$ cat config.mk
export PLATFORM = ihp-sg13g2
export DESIGN_NAME = mmio_controller
export DESIGN_NICKNAME = d
export VERILOG_FILES = /design/src/rtl/mmio_pkg.sv /design/src/rtl/btn_debouncer.sv /design/src/rtl/mmio_controller.sv
export SDC_FILE = /design/constraint.sdc
export NUM_CORES = 1
export LEC_CHECK = 0
export ABC_AREA = 1
export CAP_MARGIN = 20
export CORE_MARGIN = 22
export CORE_UTILIZATION = 50
export DETAILED_ROUTE_END_ITERATION = 8
export DONT_BUFFER_PORTS = 1
export GPL_ROUTABILITY_DRIVEN = 0
export GPL_TIMING_DRIVEN = 0
export PLACE_DENSITY_LB_ADDON = 0.1
export SYNTH_ARGS = -nofsm -noshare
export SYNTH_HDL_FRONTEND = slang
export SYNTH_SLANG_ARGS = --single-unit
$ cat constraint.sdc
create_clock -name clock -period 6.85 [get_ports clock]
set_input_delay 1.37 -clock clock [delete_from_list [all_inputs] [get_ports clock]]
set_output_delay 1.37 -clock clock [all_outputs]
set_load 0.05 [all_outputs]
$ cat src/rtl/mmio_pkg.sv
// Shared definitions for the memory-mapped I/O controller: window base,
// register offsets, STATUS bit positions and the debouncer state type.
package mmio_pkg;

  localparam logic [31:0] IO_BASE_DEF = 32'd4096;
  localparam logic [31:0] IO_SPAN     = 32'd16;

  localparam logic [3:0] OFF_SW     = 4'd0;
  localparam logic [3:0] OFF_LED    = 4'd1;
  localparam logic [3:0] OFF_CYCLE  = 4'd2;
  localparam logic [3:0] OFF_CMP    = 4'd3;
  localparam logic [3:0] OFF_STATUS = 4'd4;

  localparam int ST_MATCH = 0;
  localparam int ST_LEVEL = 1;
  localparam int ST_PRESS = 2;

  typedef enum logic {
    DB_STABLE = 1'b0,
    DB_COUNT  = 1'b1
  } db_state_e;

  // True when addr falls inside the 16-word I/O window starting at base.
  // The upper bound is formed in 33 bits so a window near the top of the
  // address space cannot wrap.
  function automatic logic in_io_window(input logic [31:0] addr,
                                        input logic [31:0] base);
    logic [32:0] lim;
    lim = {1'b0, base} + {1'b0, IO_SPAN};
    return (addr >= base) && ({1'b0, addr} < lim);
  endfunction

endpackage

$ cat src/rtl/btn_debouncer.sv
// Push-button conditioner: two-flop synchronizer followed by a stability
// counter. The accepted level only changes after the synchronized input has
// differed from it for DEBOUNCE_CYC consecutive cycles.
module btn_debouncer
  import mmio_pkg::*;
#(
  parameter logic [19:0] DEBOUNCE_CYC = 20'd290000
) (
  input  logic clock,
  input  logic reset,
  input  logic raw,
  output logic level,
  output logic rise
);

  logic        s1_q;
  logic        s2_q;
  logic        level_q;
  logic [19:0] cnt_q;
  db_state_e   state_q;
  logic        accept;

  // The cycle that detects the difference counts as the first stable
  // cycle, so acceptance happens on the DEBOUNCE_CYC-th differing cycle.
  assign accept = (state_q == DB_COUNT) && (s2_q != level_q) &&
                  (cnt_q == DEBOUNCE_CYC - 20'd1);

  // Synchronizer, debounce FSM and stability counter in one state machine.
  always_ff @(posedge clock or posedge reset) begin
    if (reset) begin
      s1_q    <= 1'b0;
      s2_q    <= 1'b0;
      state_q <= DB_STABLE;
      cnt_q   <= '0;
      level_q <= 1'b0;
    end else begin
      s1_q <= raw;
      s2_q <= s1_q;
      case (state_q)
        DB_STABLE: begin
          if (s2_q != level_q) begin
            state_q <= DB_COUNT;
            cnt_q   <= 20'd1;
          end
        end
        DB_COUNT: begin
          if (s2_q == level_q) begin
            state_q <= DB_STABLE;
            cnt_q   <= '0;
          end else if (accept) begin
            level_q <= s2_q;
            state_q <= DB_STABLE;
            cnt_q   <= '0;
          end else begin
            cnt_q <= cnt_q + 20'd1;
          end
        end
        default: begin
          state_q <= DB_STABLE;
          cnt_q   <= '0;
        end
      endcase
    end
  end

  assign level = level_q;
  // One-cycle strobe aligned with the edge that raises the accepted level.
  assign rise  = accept & s2_q;

endmodule

$ cat src/rtl/mmio_controller.sv
// Memory-mapped I/O controller sitting between the processor data port and
// the data RAM. Decodes a 16-word I/O window, holds the switch/LED/timer/
// button registers and returns read data with the same 1-cycle latency as
// the RAM. Stores into the I/O window never reach the RAM.
module mmio_controller
  import mmio_pkg::*;
#(
  parameter logic [31:0] IO_BASE      = IO_BASE_DEF,
  parameter logic [19:0] DEBOUNCE_CYC = 20'd290000,
  parameter int          SW_W         = 16
) (
  input  logic            clock,
  input  logic            reset,
  input  logic [31:0]     address_dmem,
  input  logic [31:0]     data,
  input  logic            wren,
  input  logic [31:0]     q_ram,
  output logic            ram_wren,
  output logic [31:0]     q_dmem,
  input  logic [SW_W-1:0] SW,
  input  logic            btn,
  output logic [SW_W-1:0] LED
);

  logic            io_sel;
  logic            io_wr;
  logic [3:0]      io_off;
  logic            wr_led;
  logic            wr_cycle;
  logic            wr_cmp;
  logic            wr_status;

  logic [SW_W-1:0] sw_s1_q;
  logic [SW_W-1:0] sw_s2_q;
  logic [SW_W-1:0] led_q;
  logic [SW_W-1:0] led_d;
  logic [31:0]     cycle_q;
  logic [31:0]     cycle_d;
  logic [31:0]     cmp_q;
  logic [31:0]     cmp_d;
  logic            match_q;
  logic            match_d;
  logic            press_q;
  logic            press_d;
  logic            io_sel_q;
  logic [31:0]     io_rdata_q;
  logic [31:0]     io_rdata_d;

  logic            btn_level;
  logic            btn_rise;

  // Only the low nibble of (address - base) is needed inside the window.
  assign io_sel    = in_io_window(address_dmem, IO_BASE);
  assign io_off    = address_dmem[3:0] - IO_BASE[3:0];
  assign io_wr     = wren & io_sel;
  assign ram_wren  = wren & ~io_sel;

  assign wr_led    = io_wr && (io_off == OFF_LED);
  assign wr_cycle  = io_wr && (io_off == OFF_CYCLE);
  assign wr_cmp    = io_wr && (io_off == OFF_CMP);
  assign wr_status = io_wr && (io_off == OFF_STATUS);

  btn_debouncer #(
    .DEBOUNCE_CYC(DEBOUNCE_CYC)
  ) u_btn (
    .clock (clock),
    .reset (reset),
    .raw   (btn),
    .level (btn_level),
    .rise  (btn_rise)
  );

  // Next-state for the register file; sticky flags let a set beat a W1C.
  always_comb begin
    led_d   = wr_led ? data[SW_W-1:0] : led_q;
    cycle_d = wr_cycle ? data : cycle_q + 32'd1;
    cmp_d   = wr_cmp ? data : cmp_q;

    match_d = match_q;
    if (wr_status && data[ST_MATCH]) match_d = 1'b0;
    if (cycle_q == cmp_q)            match_d = 1'b1;

    press_d = press_q;
    if (wr_status && data[ST_PRESS]) press_d = 1'b0;
    if (btn_rise)                    press_d = 1'b1;
  end

  // Read mux over the current register values; reserved offsets read 0.
  always_comb begin
    io_rdata_d = '0;
    if (io_sel) begin
      case (io_off)
        OFF_SW:    io_rdata_d = 32'(sw_s2_q);
        OFF_LED:   io_rdata_d = 32'(led_q);
        OFF_CYCLE: io_rdata_d = cycle_q;
        OFF_CMP:   io_rdata_d = cmp_q;
        OFF_STATUS: begin
          io_rdata_d[ST_MATCH] = match_q;
          io_rdata_d[ST_LEVEL] = btn_level;
          io_rdata_d[ST_PRESS] = press_q;
        end
        default:   io_rdata_d = '0;
      endcase
    end
  end

  // Register file, switch synchronizer and read-return pipeline.
  always_ff @(posedge clock or posedge reset) begin
    if (reset) begin
      sw_s1_q    <= '0;
      sw_s2_q    <= '0;
      led_q      <= '0;
      cycle_q    <= '0;
      cmp_q      <= 32'hFFFF_FFFF;
      match_q    <= 1'b0;
      press_q    <= 1'b0;
      io_sel_q   <= 1'b0;
      io_rdata_q <= '0;
    end else begin
      sw_s1_q    <= SW;
      sw_s2_q    <= sw_s1_q;
      led_q      <= led_d;
      cycle_q    <= cycle_d;
      cmp_q      <= cmp_d;
      match_q    <= match_d;
      press_q    <= press_d;
      io_sel_q   <= io_sel;
      io_rdata_q <= io_rdata_d;
    end
  end

  assign q_dmem = io_sel_q ? io_rdata_q : q_ram;
  assign LED    = led_q;

endmodule

== Yosys cells after proc, flatten, opt, wreduce, memory -nomap -nowiden ==
Index checks and enable logic that the tools add are counted.
Word-level totals
  flip-flop bits (word level): 171
  input bits: 116
Operators by class
  $add $sub $neg: 2
  magnitude comparators: 2
  eq/ne operators: 9
  multiplexer cells: 17
  bitwise logic cells: 6
  reduce and logical (&&, ||, !) cells: 13
Operators with widths (number)
  case mux 29 bit (4 select lines): 1
  2-to-1 mux 32 bit: 3
  2-to-1 mux 20 bit: 3
  case mux 20 bit (2 select lines): 1
  adder 32 x 1 -> 32 bit, second input constant: 1
  == test 32 bit: 1
  >= comparator 32 x 13 -> 1 bit, second input constant: 1
  < comparator 32 x 13 -> 1 bit, second input constant: 1
  adder 20 x 1 -> 20 bit, second input constant: 1
  == test 20 x 19 -> 1 bit, second input constant: 1
  case mux 3 bit (5 select lines): 1
  logical AND 1 bit: 9
  == test 4 x 2 -> 1 bit, second input constant: 2
  2-to-1 mux 1 bit: 7
  == test 4 x 1 -> 1 bit, second input constant: 1
  == test 4 x 3 -> 1 bit, second input constant: 1
  logical NOT 4 bit: 1
  nonzero test 2 bit: 2
  bitwise AND 1 bit: 3
  NOT 1 bit: 3
  AND reduction 3 bit: 1
  != test 2 x 1 -> 1 bit, second input constant: 1
  case mux 1 bit (2 select lines): 1
  == test 1 bit: 1
  != test 1 bit: 1

== Longest topological paths before layout ==
Gate-level depths: netlist of run 1.
  depth in word-level cells: 7
  depth in mapped cells: 24

== Cells and area by module ==
A second synthesis of run 1 with hierarchy kept.
Unflattened totals
  cell total of the unflattened synthesis: 858
  area, all modules: 14665.9 sq um
Modules (own cells, without submodules)
  mmio_controller: times used 1, cells each 717, area each 12506.8 sq um, sequential area each 7201.4 sq um
  btn_debouncer: times used 1, cells each 141, area each 2159.1 sq um, sequential area each 1175.7 sq um

== Worst setup path before layout of run 1 ==
OpenSTA, ideal clock, no wires.
  path type: in2out
  from: in address_dmem[28]
  to: out ram_wren
  arrival time: 1965 ps
  required time: 5480 ps
  setup slack: 3515 ps
  cell stages on the path: 5
  buffers on the path: 0
  cell sequence: or2_1 -> nor3_1 -> nand4_1 -> nor2_1 -> nor2_1
On the way
  word-level cells in the longest chain between the ends: 4
  elaborated cells on any way between the ends: 5
Ends and longest elaborated chain
  start: declaration: line mmio_controller.sv:14  | input logic [31:0] address_dmem,
  >= comparator 32 x 13 -> 1 bit / < comparator 32 x 13 -> 1 bit (equally long branches): line mmio_pkg.sv:30  | return (addr >= base) && ({1'b0, addr} < lim);
  logical AND 1 bit *: line mmio_pkg.sv:30
  NOT 1 bit *: line mmio_controller.sv:56  | assign ram_wren = wren & ~io_sel;
  bitwise AND 1 bit *: line mmio_controller.sv:56
  end: declaration: line mmio_controller.sv:18  | output logic ram_wren,
Mark *: on every way between the ends. The rest lies on a longest branch, timed or not.

== Worst setup path after layout of run 1 ==
  from: in address_dmem[22]
  to: out ram_wren
Same word-level chain as after synthesis.

==> results by group, run 1 <==
Run status
  • Status: finished, violations left
  • Failing checks: fanout limit

Final layout
  • Share of cells above drive strength 1: 0.0690
  • Post-Layout Cell Count: 971
  • Nets@finish: 1078
  • Filler Cells Inserted: 1478
  • Layout Utilization: 0.584
  • Antenna cell count: 0
  • Area grow syn2layout: 13.9%

Global route
  • First-pass GRT wire length: 48.9 mm
  • Vias in the first global route: 6616
  • Antenna violations before repair: 0
  • Total global routing overflow: 0
  • Largest net degree at the start of global routing: 17
  • Tot GR Track Use: 0.0967

Power
  • Maximum vdd drop: 6.46 mV
  • Pwr Total: 2430 uW
  • Power Dens Cells: 147 nW/um2
  • P_leak: 0.833 uW

Drt
  • Via Count: 6402
  • Residual DRC: 0
  • Via-to-Cell Ratio: 6.59
  • Drt initial violations: 379
  • Total length of routed wires: 32.9 mm
  • Drt wl/cell: 33.8 um
  • Post-route ant nets: 0
  • Initial DRT Pass Iterations: 4

Critical path
  • Nature of the critical path endpoint: output port
  • Worst EP arrival: 2.13 ns
  • Critical Path Start: address_dmem[22]
  • Startpoint types: input port
  • Peak fanout along the critical path: 3
  • Critical path type: in2out
  • RR Startpoint: cycle_q[0]
  • Req. time, crit path: 5.48 ns

STA
  • # setup viols final: 0
  • Max-Slew Margin vs Limit: 0.806
  • Clock Skew: 0.00813 ns
  • Setup ws final: 3.35 ns
  • RSZ-0062 raised after global routing: no
  • Setup_tns: 0 ns
  • Max-fanout violation count: 1
  • Crit path time final: 3.50 ns
  • Max Slew Vio Count: 0
  • Slew @ Worst Pin: 0.486 ns
  • Final Hold Vio Count: 0
  • Period utilisation layout: 0.510
  • Max Freq: 0.286 GHz

Clocking
  • TritonCTS clock tree: built
  • Later-pin clock latency in the skew report: 0.38 ns
  • CTS max path bufs: 3
  • Clock sink count: 171
  • Reg clk slew, reported paths: 0.03 ns
  • Hold-fix buffers, CTS: 0
  • CTS resizes: 0
  • CTS Buf Count: 49
  • Root buf cell: buf_8
  • Setup bufs post-CTS: 0
  • H-tree Lvls: 5

Hold path
  • Hold Path Origin: sw_s1_q[11]
  • Worst Hold Class: reg2reg

Synthesis
  • Syn Area/Cell: 17.1 um2
  • Post-synthesis cell area: 14500 um2
  • Cells after Synth: 849
  • Top cell type's share of synthesized area: 0.576
  • Post-synthesis sequential area ratio: 0.576
  • Synthesized Nets: 965
  • Top cell type by total area after synthesis: dfrbpq_1
  • Flops & latches, synth: 171
  • Top cells by area, synth: dfrbpq_1 (58%), o21ai_1 (5.9%), nand2_1 (5.7%), inv_1 (4.3%), mux2_1 (4.1%)
  • Synth cell types: 29
  • Synth warn: 1

Die
  • Row count: 44
  • Well tap count: 0
  • Die area: 46000 um2
  • DIE HEIGHT: 215 um
  • Chip width: 215 um
  • Boundary pin count: 165
  • Total core area: 28300 um2
  • Starting density of the core: 0.513

Placed design
  • Post-DP HPWL: 25.8 mm
  • Place WS: 3.38 ns
  • Placed cell count: 909
  • Port Buffers: 0

Run
  • Max-cap violation count: 0
-- layer usage --
metal | vias up | track usage | wire [um]
Metal1 | 3231 | - | -
Metal4 | 0 | 0.00225 | 1040
Metal2 | 3019 | 0.226 | 16000
Metal5 | - | 0 | 0
Metal3 | 152 | 0.165 | 15800
-- cells by family after synthesis --
family / after synthesis / share of synthesized area
multiplexers: 33 / 0.0412
AND/OR/NAND/NOR: 277 / 0.161
XOR/XNOR: 39 / 0.0390
flip-flops: 171 / 0.576
AO/OA/AOI/OAI: 177 / 0.119
buffers and inverters: 152 / 0.0635
-- area by class of cell --
class | count | area (um2) | share of cell area
Clock buffer | 49 | 1500 | 0.0909
Timing Repair Buffer | 62 | 450 | 0.0272
Multi-Input combinational cell | 526 | 5230 | 0.316
Sequential cell | 171 | 8380 | 0.506
Buffer | 36 | 292 | 0.0177
Inverter | 116 | 631 | 0.0382
Clock inverter | 11 | 59.9 | 0.00362
-- state kept, by name, indices dropped and copies added (netlist names), 16 cells and up --
signal / flops
cmp_q: 32
LED: 16
sw_s2_q: 16
cycle_q: 32
u_btn.cnt_q: 20
io_rdata_q: 32
sw_s1_q: 16
-- placed cells by master (no fill, tap or decap), types with 23 or more instances in the layout --
| master | n |
|---|---|
| buf_1 | 95 |
| a22oi_1 | 41 |
| nor2_1 | 59 |
| inv_1 | 127 |
| dfrbpq_1 | 171 |
| nand3_1 | 32 |
| a21oi_1 | 32 |
| nand2_1 | 114 |
| xnor2_1 | 23 |
| o21ai_1 | 94 |
| mux2_1 | 33 |
| buf_8 | 34 |
-- synthesized netlist by cell type (all sizes together) --
| cell | n |
|---|---|
| dfrbpq | 171 |
| nor4 | 19 |
| mux2 | 33 |
| inv | 116 |
| nor2 | 63 |
| xnor2 | 23 |
| nor3 | 14 |
| xor2 | 16 |
| a21o | 3 |
| a221oi | 7 |
| o21ai | 94 |
| a22oi | 41 |
| nand2 | 118 |
| nand2b | 11 |
| nand3b | 3 |
| or4 | 1 |
| buf | 36 |
| or2 | 1 |
| nand3 | 32 |
| a21oi | 32 |
| nor2b | 2 |
| nand4 | 13 |
-- critical path: stages --
cell	delay [ns]
nor4_1	0.26
nand3_1	0.13
nor2_1	0.14
nor2_1	0.22
-- path summary, 6_finish.rpt --
kind | slack, ns | cells after the start | end
setup / recovery | 3.35 | 4 | ram_wren
hold / removal | 0.19 | 0 | sw_s2_q[11]
setup reg to reg | 4.25 | 15 | cycle_q[31]
hold reg to reg | 0.19 | 0 | sw_s2_q[11]
max in group asynchronous | 4.69 | 5 | u_btn.cnt_q[3]
min in group asynchronous | 1.58 | 3 | io_rdata_q[29]
-- stage by stage --
step / hold slack, ns / instance area [um2]
6_report: 0.187 / 16500
5_1_grt: 0.190 / 16500
4_1_cts: 0.188 / 16500
3_5_place_dp: 0.184 / 15000
3_3_place_gp: 0.184 / 14500
2_1_floorplan: 0.184 / 14500
-- where the power goes --
group / internal [uW] / switching, uW
clock: 697 / 321
combinational: 12.6 / 47.2
sequential: 1350 / 2.04
Note: power is estimated with default switching activity, not from simulation.
==> inputs of run 2 (changes only) <==
clock period = 3.27 ns   (was 6.85 ns; I/O delays follow)
==> run 2 against run 1 <==
  * The run still ends with fanout limit unresolved
  * Critical path depth is 11 higher
  * Highest routed layer is now Metal5
  * Wire length is 0.74% higher
  * Sequential power is 110% higher
  * First-iteration DRC count is 13% lower
  * Combinational power is 110% higher
  * Sequential cell count stayed put
  * Core utilization hardly changed
==> results by group, run 2 (synthesis gave the netlist of run 1 again) <==
Clocking
  • CTS max path bufs: 3 (unchanged)
  • CTS Buf Count: 49 (unchanged)
  • Root buf cell: buf_8
  • H-tree Lvls: 5 (unchanged)
  • CTS resizes: 0 (unchanged)
  • Later-pin clock latency in the skew report: 0.37 ns (about the same)
  • TritonCTS clock tree: built
  • Reg clk slew, reported paths: 0.03 ns (about the same)
  • Setup bufs post-CTS: 0 (unchanged)
  • Hold-fix buffers, CTS: 0 (unchanged)
  • Clock sink count: 171 (unchanged)

Critical path
  • Slowest-stage cell, CP: nand4_1
  • Critical Path Most Common Cell: nor3_2
  • Nature of the critical path endpoint: register
  • Req. time, crit path: 3.53 ns (-1.95 ns)
  • Flop2flop setup slack: 0.63 ns (-3.62 ns)
  • Critical path type: reg2reg
  • CP Cell Sequence: nand2_2, nor3_2, nand4_1, nor3_2, nand4_1, nor3_2, nand4_1, buf_4, nor3_2, nand4_1, nor3_2, nand3_1, nand2b_2, nand3_1, nand2_1
  • Worst path bufs/invs: 1 (+1)
  • Startpoint types: register
  • Peak fanout along the critical path: 5 (+2)
  • Worst EP arrival: 2.90 ns (+0.77 ns)
  • Top cell family by delay on the critical path: simple AND/OR/NAND/NOR gates
  • Slowest stage delay, CP: 0.29 ns (+0.03 ns)

STA
  • Slew @ Worst Pin: 0.470 ns (-0.0158 ns)
  • Crit path time final: 2.64 ns
  • Max Freq: 0.378 GHz
  • Final Hold Vio Count: 0 (unchanged)
  • Max-fanout violation count: 1 (unchanged)
  • RSZ-0062 raised after global routing: no
  • Max Slew Vio Count: 0 (unchanged)
  • Period utilisation layout: 0.808
  • # setup viols final: 0 (unchanged)
  • Max-Slew Margin vs Limit: 0.813 (+0.00629)
  • Setup_tns: 0 ns (unchanged)
  • Clock Skew: 0.00690 ns (-0.00123 ns)

Run status
  • Status: finished, violations left
  • Failing checks: fanout limit

Drt
  • Post-route ant nets: 0 (unchanged)
  • Drt initial violations: 329 (-13%)
  • Residual DRC: 0 (unchanged)
  • Total length of routed wires: 33.1 mm (+0.74%)
  • Via-to-Cell Ratio: 6.57 (-0.38%)
  • Via Count: 6384 (-0.28%)
  • Initial DRT Pass Iterations: 4 (unchanged)
  • Drt wl/cell: 34.1 um (+0.64%)

Die
  • Total core area: 28300 um2 (unchanged)
  • Starting density of the core: 0.513 (unchanged)
  • Chip width: 215 um (unchanged)
  • Row count: 44 (unchanged)
  • Boundary pin count: 165 (unchanged)
  • Well tap count: 0 (unchanged)
  • DIE HEIGHT: 215 um (unchanged)
  • Die area: 46000 um2 (unchanged)

Run
  • Max-cap violation count: 0 (unchanged)

Final layout
  • Multi-input gate area: 5230 um2 (unchanged)
  • Share of cells above drive strength 1: 0.0700 (+0.000958)
  • Seq. cell area: 8380 um2 (unchanged)
  • Nets@finish: 1079 (+0.093%)
  • Layout Utilization: 0.584 (about the same)
  • Commonest non-fill, non-tap cells in the layout: dfrbpq_1 (171), inv_1 (126), nand2_1 (114), buf_1 (96), o21ai_1 (94)
  • Filler Cells Inserted: 1495 (+1.2%)
  • Largest registers: cmp_q (32), cycle_q (32), io_rdata_q (32)
  • Area grow syn2layout: 13.9% (about the same)
  • Antenna cell count: 0 (unchanged)
  • Commonest non-fill, non-tap cell in the layout: dfrbpq_1

Global route
  • Antenna violations before repair: 0 (unchanged)
  • First-pass GRT wire length: 48.7 mm (-0.50%)
  • Total global routing overflow: 0 (unchanged)
  • Vias in the first global route: 6494 (-1.8%)
  • Largest net degree at the start of global routing: 17 (unchanged)
  • Tot GR Track Use: 0.0962 (-0.000492)

Placed design
  • Post-DP HPWL: 26.1 mm (+0.83%)
  • Port Buffers: 0 (unchanged)

Hold path
  • Worst Hold Class: reg2reg

Power
  • Maximum vdd drop: 7.60 mV (+18%)
  • Power Dens Cells: 308 nW/um2 (+110%)
  • P_leak: 0.831 uW (-0.17%)
[run 2: changes by cell type in the layout (fill, tap and decap cells not counted), sizes merged]
| cell | change |
|---|---|
| buf | +1 |
[run 2: final timing paths]
check	start	to	cells past startpoint
max	cycle_q[0]	cycle_q[31]	15
min	sw_s1_q[11]	sw_s2_q[11]	0
max reg2reg	cycle_q[0]	cycle_q[31]	15
min reg2reg	sw_s1_q[11]	sw_s2_q[11]	0
max in group asynchronous	reset	io_rdata_q[1]	6
min in group asynchronous	reset	io_rdata_q[29]	3
[run 2: report_power, final]
| group | internal [uW] | switching (uW) |
|---|---|---|
| clock | 1460 | 688 |
| sequential | 2820 | 4.31 |
| combinational | 26.6 | 98.8 |
| total | 4310 | 791 |
[run 2: routing by layer]
metal / track usage / vias up / part of all wire / wire length [um]
Metal1: - / 3229 / - / -
Metal4: 0.000686 / 2 / 0.033 / 1090
Metal2: 0.230 / 2969 / 0.49 / 16300
Metal5: 0 / - / 0.000091 / 3
Metal3: 0.161 / 184 / 0.48 / 15700
[run 2: through the flow]
step | setup slack, ns | cell area, um2 | cells | hold slack (ns) | total power [uW]
after floorplan | 0.929 | 14500 | 849 | 0.184 | 2940
after global placement | 0.379 | 14500 | 849 | 0.184 | 2970
after detailed placement | 0.580 | 15000 | 910 | 0.184 | 2970
after CTS | 0.642 | 16500 | 970 | 0.171 | 5110
after global routing | 0.409 | 16600 | 972 | 0.181 | 5230
final | 0.627 | 16600 | 972 | 0.186 | 5100
[run 2: cell type report]
cell class / count / share of cell area
Sequential cell: 171 / 0.506
Multi-Input combinational cell: 526 / 0.316
Clock buffer: 49 / 0.0908
Inverter: 116 / 0.0382
Timing Repair Buffer: 63 / 0.0276
Buffer: 36 / 0.0176
Clock inverter: 11 / 0.00362
==> inputs of run 3 (changes only) <==
clock period = 2.7 ns   (was 3.27 ns; I/O delays follow)
==> run 3 against run 2 <==
  * The run still ends with fanout limit unresolved
  * Setup slack got worse by 0.43 ns
  * Fmax is 5.4% higher
  * Wire length up 0.51%
  * Cell count up 0.82%
  * First-iteration DRC count grew 4.9%
  * Combinational power grew 21%
  * Die area unchanged
  * Sequential cell count unchanged
  * Critical endpoint unchanged
  * Largest cell class unchanged
==> results by group, run 3 (synthesis gave the netlist of run 1 again) <==
STA
  • Crit path time final: 2.51 ns (-0.136 ns)
  • Max-fanout violation count: 1 (unchanged)
  • Max Slew Vio Count: 0 (unchanged)
  • Max Freq: 0.399 GHz (+5.4%)
  • Minimum hold slack: 0.185 ns (-0.000609 ns)
  • Clock Skew: 0.00822 ns (+0.00132 ns)
  • Max-Slew Margin vs Limit: 0.813 (about the same)
  • Final Hold Vio Count: 0 (unchanged)
  • Period utilisation layout: 0.928 (+0.120)
  • # setup viols final: 0 (unchanged)
  • Slew @ Worst Pin: 0.470 ns (+0.0000947 ns)

Clocking
  • CTS Buf Count: 49 (unchanged)
  • Later-pin clock latency in the skew report: 0.37 ns (about the same)
  • Root buf cell: buf_8
  • H-tree Lvls: 5 (unchanged)
  • Clock sink count: 171 (unchanged)
  • Hold-fix buffers, CTS: 0 (unchanged)
  • TritonCTS clock tree: built
  • Reg clk slew, reported paths: 0.03 ns (about the same)
  • CTS max path bufs: 3 (unchanged)

Global route
  • Largest net degree at the start of global routing: 17 (unchanged)
  • Total global routing overflow: 0 (unchanged)
  • Tot GR Track Use: 0.0962 (unchanged)
  • First-pass GRT wire length: 48.7 mm (unchanged)
  • Antenna violations before repair: 0 (unchanged)
  • Vias in the first global route: 6494 (unchanged)

Run
  • Max-cap violation count: 0 (unchanged)

Die
  • Die area: 46000 um2 (unchanged)
  • Row count: 44 (unchanged)
  • Total core area: 28300 um2 (unchanged)
  • Boundary pin count: 165 (unchanged)
  • Starting density of the core: 0.513 (unchanged)
  • DIE HEIGHT: 215 um (unchanged)
  • Chip width: 215 um (unchanged)
  • Well tap count: 0 (unchanged)

Final layout
  • Layout Utilization: 0.587 (+0.00250)
  • Commonest non-fill, non-tap cell in the layout: dfrbpq_1
  • Area grow syn2layout: 14.4%
  • Commonest non-fill, non-tap cells in the layout: dfrbpq_1 (171), inv_1 (126), nand2_1 (113), buf_1 (102), o21ai_1 (94)
  • Antenna cell count: 0 (unchanged)
  • Post-Layout Cell Count: 980 (+0.82%)
  • Largest registers: cmp_q (32), cycle_q (32), io_rdata_q (32)
  • Share of cells above drive strength 1: 0.0724 (+0.00249)
  • Nets@finish: 1087 (+0.74%)
  • Post-route design area: 16600 um2 (+0.43%)

Power
  • Power Dens Cells: 371 nW/um2 (+21%)
  • Maximum vdd drop: 9.20 mV (+21%)
  • P_leak: 0.827 uW (-0.49%)
  • Pwr Total: 6170 uW (+21%)

Placed design
  • Post-DP HPWL: 26.1 mm (unchanged)
  • Placed cell count: 910 (unchanged)
  • Placed Area: 15000 um2 (unchanged)
  • Port Buffers: 0 (unchanged)

Hold path
  • Worst Hold Path EP: sw_s2_q[11]
  • Hold Path Origin: sw_s1_q[11]
  • Worst Hold Depth: 0 (unchanged)
  • Worst Hold Class: reg2reg

Critical path
  • Worst path bufs/invs: 3 (+2)
  • Peak fanout along the critical path: 5 (unchanged)
  • Nature of the critical path endpoint: register
  • Slowest-stage cell, CP: nand4_1
  • Req. time, crit path: 2.96 ns (-0.57 ns)
  • Critical Path Most Common Cell: nor3_2
  • Flop2flop setup slack: 0.19 ns (-0.43 ns)
  • Worst EP arrival: 2.76 ns (-0.14 ns)
  • Critical path type: reg2reg
  • Worst R2R End: cycle_q[31]
  • CP Cell Sequence: nand2_2, nor3_2, nand4_1, nor3_2, nand4_1, buf_4, nor3_2, nand4_1, buf_4, nor3_2, nand4_1, buf_2, nor3_2, nand3_1, nand2b_2, nand3_1, nand2_1
  • Reg2reg path depth: 17 (+2)
  • Top cell family by delay on the critical path: simple AND/OR/NAND/NOR gates
  • Slowest stage delay, CP: 0.26 ns (-0.03 ns)
  • Critical Path Start: cycle_q[0]
  • Startpoint types: register
  • RR Startpoint: cycle_q[0]

Drt
  • Residual DRC: 0 (unchanged)
  • Initial DRT Pass Iterations: 5 (+1)
  • Drt initial violations: 345 (+4.9%)
  • Metal2 Wirelength: 16.2 mm (-0.32%)
  • Via-to-Cell Ratio: 6.55 (-0.21%)
  • Via Count: 6423 (+0.61%)
  • Routed wl Metal4: 1.22 mm (+12%)
  • Total length of routed wires: 33.3 mm (+0.51%)
  • Drt wl/cell: 34.0 um (-0.31%)
  • Routed length on Metal3: 15.8 mm (+0.60%)
  • Post-route ant nets: 0 (unchanged)

Run status
  • Status: finished, violations left
  • Failing checks: fanout limit
## run 3: cell types whose count changed in the layout (fill, tap and decap cells not counted)
cell,previous run,this run
buf_1,96,102
nand2_1,114,113
buf_2,0,1
buf_4,2,3
nand2_2,4,5
## run 3: timing repair
action	CTS	global route
setup buffers	0	8
endpoints found under the setup margin	0	8
gates resized for setup	0	1
hold endpoints to repair	0	0
## run 3: layout make-up
class	instances	area, um2
Buffer	36	292
Clock buffer	49	1500
Clock inverter	11	59.9
Fill cell	1493	11700
Inverter	116	633
Multi-Input combinational cell	526	5240
Sequential cell	171	8380
Timing Repair Buffer	71	524
## run 3: how the worst max path moves through the flow
stage                            endpoint  slack [ns]  cells past startpoint
after global placement     io_rdata_q[26]       -0.08                      1
final                         cycle_q[31]        0.19                     17
after detailed placement      cycle_q[31]        0.08                     15
after CTS                     cycle_q[31]        0.07                     15
after floorplan                    LED[0]        0.47                      1
after global routing      u_btn.cnt_q[19]      -0.002                     23
## run 3: metal layers
metal	GRT usage	vias to the layer above	share of wire
Metal1	-	3246	-
Metal2	0.230	2965	0.49
Metal3	0.161	212	0.48
Metal4	0.000686	0	0.037
Metal5	0	-	0
## run 3: through the flow
stage	setup TNS, ns	worst slack, ns
4_1_cts	0	0.0719
3_3_place_gp	-4.10	-0.0770
6_report	0	0.194
2_1_floorplan	0	0.473
3_5_place_dp	0	0.0842
5_1_grt	-0.00232	-0.00232
## run 3: where the power goes
group          total (uW)  switching (uW)  internal, uW
clock network        2600             833          1770
logic                 152             120          32.2
registers            3420            5.19          3410
